[src/rtl/riscv_pkg.sv]
// Shared types and helpers for the RISC-V run controller.
// Holds the run FSM encoding and the signature step function.
package riscv_pkg;

  typedef enum logic [1:0] {
    ST_IDLE = 2'd0,
    ST_HOLD = 2'd1,
    ST_RUN  = 2'd2,
    ST_DONE = 2'd3
  } run_state_e;

  // Widest signature the step helper supports.
  localparam int SIG_MAX_W = 64;

  // One signature step: rotate left by one within w bits, then
  // XOR in the folded sample. Bits above w must be zero on entry.
  function automatic logic [SIG_MAX_W-1:0] sig_step(
    input logic [SIG_MAX_W-1:0] s,
    input logic [SIG_MAX_W-1:0] f,
    input int                   w
  );
    logic [SIG_MAX_W-1:0] m;
    logic [SIG_MAX_W-1:0] r;
    m = {SIG_MAX_W{1'b1}} >> (SIG_MAX_W - w);
    r = ((s << 1) | (s >> (w - 1))) & m;
    return r ^ f;
  endfunction

endpackage

[src/rtl/run_sig_misr.sv]
// Signature register for the run controller.
// Folds all channels per sample into a rotating XOR signature.
module run_sig_misr
  import riscv_pkg::*;
#(
  parameter int WIDTH = 32,
  parameter int NCH   = 3
) (
  input  logic                 clock,
  input  logic                 reset,
  input  logic                 clr,
  input  logic                 en,
  input  logic [NCH*WIDTH-1:0] din,
  output logic [WIDTH-1:0]     sig
);

  logic [WIDTH-1:0] sig_q;
  logic [WIDTH-1:0] sig_d;
  logic [WIDTH-1:0] fold;

  // XOR-reduce every channel of the sample.
  always_comb begin
    fold = '0;
    for (int c = 0; c < NCH; c++) begin
      fold = fold ^ din[c*WIDTH +: WIDTH];
    end
  end

  // Clear wins over sampling; otherwise hold.
  always_comb begin
    sig_d = sig_q;
    if (clr) begin
      sig_d = '0;
    end else if (en) begin
      sig_d = WIDTH'(sig_step(SIG_MAX_W'(sig_q),
                              SIG_MAX_W'(fold),
                              WIDTH));
    end
  end

  // Signature state with synchronous reset.
  always_ff @(posedge clock) begin
    if (reset) begin
      sig_q <= '0;
    end else begin
      sig_q <= sig_d;
    end
  end

  assign sig = sig_q;

endmodule

[src/rtl/riscv_run_ctrl.sv]
// Run controller: holds the core in reset, samples its outputs,
// and reports signature, sample count, stall and pass/fail.
module riscv_run_ctrl
  import riscv_pkg::*;
#(
  parameter int WIDTH       = 32,
  parameter int NCH         = 3,
  parameter int RST_CYCLES  = 10,
  parameter int RUN_CYCLES  = 50,
  parameter int STALL_LIMIT = 16
) (
  input  logic                              clock,
  input  logic                              reset,
  input  logic                              start,
  input  logic                              abort,
  input  logic [NCH*WIDTH-1:0]              dut_out,
  input  logic [WIDTH-1:0]                  exp_sig,
  output logic                              dut_reset,
  output logic                              running,
  output logic                              done,
  output logic                              pass,
  output logic                              stall,
  output logic [WIDTH-1:0]                  sig,
  output logic [$clog2(RUN_CYCLES+1)-1:0]   cycles
);

  localparam int CW = $clog2(RUN_CYCLES + 1);
  localparam int RW = $clog2(RST_CYCLES + 1);
  localparam int SW = $clog2(STALL_LIMIT + 1);

  run_state_e           state_q, state_d;
  logic [RW-1:0]        rst_cnt_q, rst_cnt_d;
  logic [CW-1:0]        cycles_q, cycles_d;
  logic                 stall_q, stall_d;
  logic [SW-1:0]        scnt_q, scnt_d;
  logic [NCH*WIDTH-1:0] prev_q, prev_d;
  logic                 have_prev_q, have_prev_d;
  logic                 clr;
  logic                 en;
  logic                 match;

  // Next-state, counters and stall detection.
  always_comb begin
    state_d     = state_q;
    rst_cnt_d   = rst_cnt_q;
    cycles_d    = cycles_q;
    stall_d     = stall_q;
    scnt_d      = scnt_q;
    prev_d      = prev_q;
    have_prev_d = have_prev_q;
    clr         = 1'b0;
    en          = 1'b0;
    match       = have_prev_q && (dut_out == prev_q);
    unique case (state_q)
      ST_IDLE: begin
        if (start) begin
          state_d = ST_HOLD;
          clr     = 1'b1;
        end
      end
      ST_HOLD: begin
        if (abort) begin
          state_d = ST_IDLE;
        end else if (rst_cnt_q == RW'(RST_CYCLES - 1)) begin
          state_d = ST_RUN;
        end else begin
          rst_cnt_d = rst_cnt_q + RW'(1);
        end
      end
      ST_RUN: begin
        if (abort) begin
          state_d = ST_IDLE;
        end else begin
          en          = 1'b1;
          prev_d      = dut_out;
          have_prev_d = 1'b1;
          scnt_d      = match ? scnt_q + SW'(1) : '0;
          if (cycles_q != CW'(RUN_CYCLES)) begin
            cycles_d = cycles_q + CW'(1);
          end
          if (scnt_d == SW'(STALL_LIMIT)) begin
            stall_d = 1'b1;
            state_d = ST_DONE;
          end else if (cycles_d == CW'(RUN_CYCLES)) begin
            state_d = ST_DONE;
          end
        end
      end
      ST_DONE: begin
        if (start) begin
          state_d = ST_HOLD;
          clr     = 1'b1;
        end
      end
      default: state_d = ST_IDLE;
    endcase
    if (clr) begin
      rst_cnt_d   = '0;
      cycles_d    = '0;
      stall_d     = 1'b0;
      scnt_d      = '0;
      have_prev_d = 1'b0;
    end
  end

  // Control state with synchronous reset.
  always_ff @(posedge clock) begin
    if (reset) begin
      state_q     <= ST_IDLE;
      rst_cnt_q   <= '0;
      cycles_q    <= '0;
      stall_q     <= 1'b0;
      scnt_q      <= '0;
      prev_q      <= '0;
      have_prev_q <= 1'b0;
    end else begin
      state_q     <= state_d;
      rst_cnt_q   <= rst_cnt_d;
      cycles_q    <= cycles_d;
      stall_q     <= stall_d;
      scnt_q      <= scnt_d;
      prev_q      <= prev_d;
      have_prev_q <= have_prev_d;
    end
  end

  run_sig_misr #(
    .WIDTH (WIDTH),
    .NCH   (NCH)
  ) u_misr (
    .clock (clock),
    .reset (reset),
    .clr   (clr),
    .en    (en),
    .din   (dut_out),
    .sig   (sig)
  );

  assign dut_reset = (state_q == ST_IDLE) || (state_q == ST_HOLD);
  assign running   = (state_q == ST_RUN);
  assign done      = (state_q == ST_DONE);
  assign pass      = done && (sig == exp_sig) && !stall_q;
  assign stall     = stall_q;
  assign cycles    = cycles_q;

endmodule

[config.mk]
export PLATFORM = asap7
export DESIGN_NAME = riscv_run_ctrl
export DESIGN_NICKNAME = d
export VERILOG_FILES = /design/src/rtl/riscv_pkg.sv /design/src/rtl/run_sig_misr.sv /design/src/rtl/riscv_run_ctrl.sv
export SDC_FILE = /design/constraint.sdc
export NUM_CORES = 1
export LEC_CHECK = 0
export BUFFER_PORTS_ARGS = -buffer_cell BUFx2_ASAP7_75t_R
export CAP_MARGIN = 20
export CORE_ASPECT_RATIO = 1.2
export CORE_MARGIN = 1
export CORE_UTILIZATION = 45
export CORNER = TC
export CTS_BUF_LIST = BUFx8_ASAP7_75t_R
export CTS_CLUSTER_DIAMETER = 8
export CTS_CLUSTER_SIZE = 16
export DETAILED_ROUTE_END_ITERATION = 6
export HOLD_SLACK_MARGIN = 2.0
export PLACE_DENSITY = 0.68
export SLEW_MARGIN = 20
export SYNTH_ARGS = -nofsm -noshare
export SYNTH_HDL_FRONTEND = slang
export SYNTH_SLANG_ARGS = --single-unit
[constraint.sdc]
# times in ps, capacitances in fF
create_clock -name clock -period 370 [get_ports clock]
set_clock_uncertainty 20 [all_clocks]
set_input_delay 18.5 -clock clock [delete_from_list [all_inputs] [get_ports clock]]
set_output_delay 18.5 -clock clock [all_outputs]
set_load 0.5 [all_outputs]
==> qor.yml <==
finish:
  area_delta_synth_final_pct: 30.7
  multi_input_area_um2: 72.9
  nFillCells: 1419
  layout.nets: 1391
  final_util_pct: 59.7
  antenna_cells: 0
  register_area_um2: 42.9
  design_area_um2: 159
  drive_gt1_share_pct: 58.7
placement:
  io_buffers: 174
  gp_congestion: 0.597
  dp_slack_ps: 6.21
  dp_hpwl_um: 2640
  dpl_cell_area_um2: 138
detailed_routing:
  antenna_left: 0
  vias: 10268
  viasPerCell: 7.31
  wirelength_um: 3580
  drc_errors: 0
  drt_iter0_markers: 278
  wl_per_cell_um: 2.55
  drtPass1Iterations: 4
pwr:
  p_seq_share_pct: 42.8
  comb_power_share_pct: 25.4
  p_leak_nw: 145
  p_per_area_nw_per_um2: 7820
  p_sw_w: 0.000373
  peakVddDrop_v: 0.00306
  switching_share_pct: 30.0
  power_frac_clock_pct: 31.7
  p_int_w: 0.000871
global_route:
  grt_pass1_wl_um: 5240
  gr-total-overflow: 0
  grt_pass1_vias: 9559
  grt_max_degree: 80
  track_usage_pct: 12.6
critical_path:
  crit_path_start_kind: "flip-flop"
  r2r_slack_ps: 6
  crit_path_end_kind: "output pin"
  required_ps: 332
  critical_path_class: "reg2out"
  path_max_fanout: 2
  arrival_ps: 349
synthesis:
  syn_avg_cell_area_um2: 0.140
  yosys-top-cells-count: "DFFHQNx1 (147), NAND2x1 (138), OA211x2 (130)"
  ys_ff_latch: 147
  synth_area_leaders: "DFFHQNx1 (35%), XNOR2x2 (15%), OA211x2 (12%)"
  synth_sequential_area_ratio_pct: 35.2
  synth_cells: 867
  ys.flop_type: "DFFHQNx1"
  async_reset_ff_share_pct: 0
  yosysMostFrequentCell: "DFFHQNx1"
  synth_top_cell_area_share_pct: 35.2
  syn_area_um2: 122
  synth_top_cell_by_area: "DFFHQNx1"
  ys_warn_count: 1
  ys_types: 26
  synth_nets: 999
sta:
  fin_hold_ws_ps: 3.10
  tightest_slew_ps: 149
  layout_setup_ws_ps: -17.6
  finalSetupViolCount: 1
  final.setup.tns_ps: -17.6
  drv_slew: 0
  max_slew_margin_pct: 53.4
  rsz0062_at_grt: "true"
  hold_viol_final: 0
  final.min_clock_period_ps: 388
  min_period_over_period_pct: 105
  max_freq_mhz: 2580
run_status:
  status: "finished with violations"
  violations: "setup timing"
clocking:
  insertion_delay_ps: 66
  cts_buffers: 17
  cts_buffer_depth: 2
  ctsRootBufferMaster: "BUFx8"
  cts_tree: "done"
  cts.sinks: 147
  clk_pin_slew_ps: 19
  cts.htree.levels: 4
flow_run:
  cap_viol_max_count: 0
floorplanning:
  start_util_pct: 45.6
  die_h_um: 20.0
  top_level_ports: 175
  dieArea_um2: 340
  die_w_um: 17.0
  core_area_um2: 267
  num_rows: 66
min_path:
  hold_path.class: "in2reg"
==> registers in the layout (all words and copies together), names as in the netlist <==
signal / count
prev_q: 96
u_misr.sig: 32
cycles: 6
scnt_q: 5
rst_cnt_q: 4
state_q: 2
have_prev_q: 1
stall: 1
==> repair_timing <==
item / 4_1_cts / 5_1_grt
hold buffers: 193 / 0
hold endpoints to repair: 108 / 0
pin swaps: 7 / 7
setup buffers: 10 / 6
endpoints found under the setup margin: 1 / 5
gates resized for setup: 2 / 0
==> cell usage in the layout (no fill, tap or decap), types with 6 or more instances in the layout <==
| cell type | count |
|---|---|
| BUFx2 | 366 |
| NAND2x1 | 138 |
| DFFHQNx1 | 146 |
| NOR2x1 | 25 |
| BUFx8 | 17 |
| XNOR2x1 | 6 |
| AO21x1 | 24 |
| INVx1 | 58 |
| AND3x1 | 11 |
| OR3x1 | 11 |
| XNOR2x2 | 112 |
| OA211x2 | 130 |
| AND2x2 | 12 |
| OR5x1 | 13 |
| BUFx3 | 46 |
| XOR2x2 | 34 |
| OR4x1 | 30 |
| OAI22x1 | 23 |
| AO221x1 | 9 |
| AO22x1 | 21 |
==> power groups by stage <==
stage | combinational (W) | clock, W | sequential, W
after floorplan | 0.000195 | 0 | 0.000550
after global routing | 0.000327 | 0.000407 | 0.000534
after detailed placement | 0.000274 | 0 | 0.000552
after global placement | 0.000273 | 0 | 0.000552
after CTS | 0.000313 | 0.000394 | 0.000533
final | 0.000316 | 0.000395 | 0.000533
==> cell families (layout without fill, tap and decap cells) <==
logic type             count (synthesis)  count (layout)  share of synthesized area (%)
XOR/XNOR                             152             152                           20.1
flip-flops                           147             147                           35.2
AO/OA/AOI/OAI                        219             219                           21.5
AND/OR/NAND/NOR                      245             245                           18.3
buffers and inverters                104             509                           4.82
==> layout make-up <==
class	count	area share, %
Sequential cell	147	27.0
Inverter	59	1.63
Tap cell	132	2.42
Timing Repair Buffer	418	19.9
Clock inverter	15	1.36
Multi-Input combinational cell	616	45.9
Clock buffer	17	1.87
==> per-stage QoR <==
stage          std cells  total power [W]
2_1_floorplan        867         0.000745
3_3_place_gp        1163         0.000825
3_5_place_dp        1163         0.000826
4_1_cts             1398          0.00124
5_1_grt             1404          0.00127
6_report            1404          0.00124
==> critical path, cell delays in order (launching register included) <==
cell and delay (ps):
DFFHQNx1 63, XNOR2x2 40, OR4x1 38, OR4x1 43
OR4x1 35, OR5x1 38, INVx1 10, BUFx3 16
==> final timing paths <==
kind / cells past startpoint / endpoint / start
min: 4 / prev_q[8]$_SDFFE_PP0P_ / dut_out[8]
max: 7 / pass / u_misr.sig[1]$_SDFFE_PP0P_
min reg2reg: 1 / have_prev_q$_SDFFE_PP0P_ / have_prev_q$_SDFFE_PP0P_
max reg2reg: 7 / stall$_SDFFE_PP0P_ / prev_q[2]$_SDFFE_PP0P_
==> per-layer routing <==
layer / track usage (%) / up-vias / wire [um]
M2: 27.5 / 5628 / 1260
M7: 0 / - / 0
M1: - / 3820 / -
M5: 4.26 / 0 / 175
M6: 0 / 0 / 0
M4: 2.95 / 134 / 338
M3: 26.5 / 686 / 1810
Note: power is estimated with default switching activity, not from simulation.
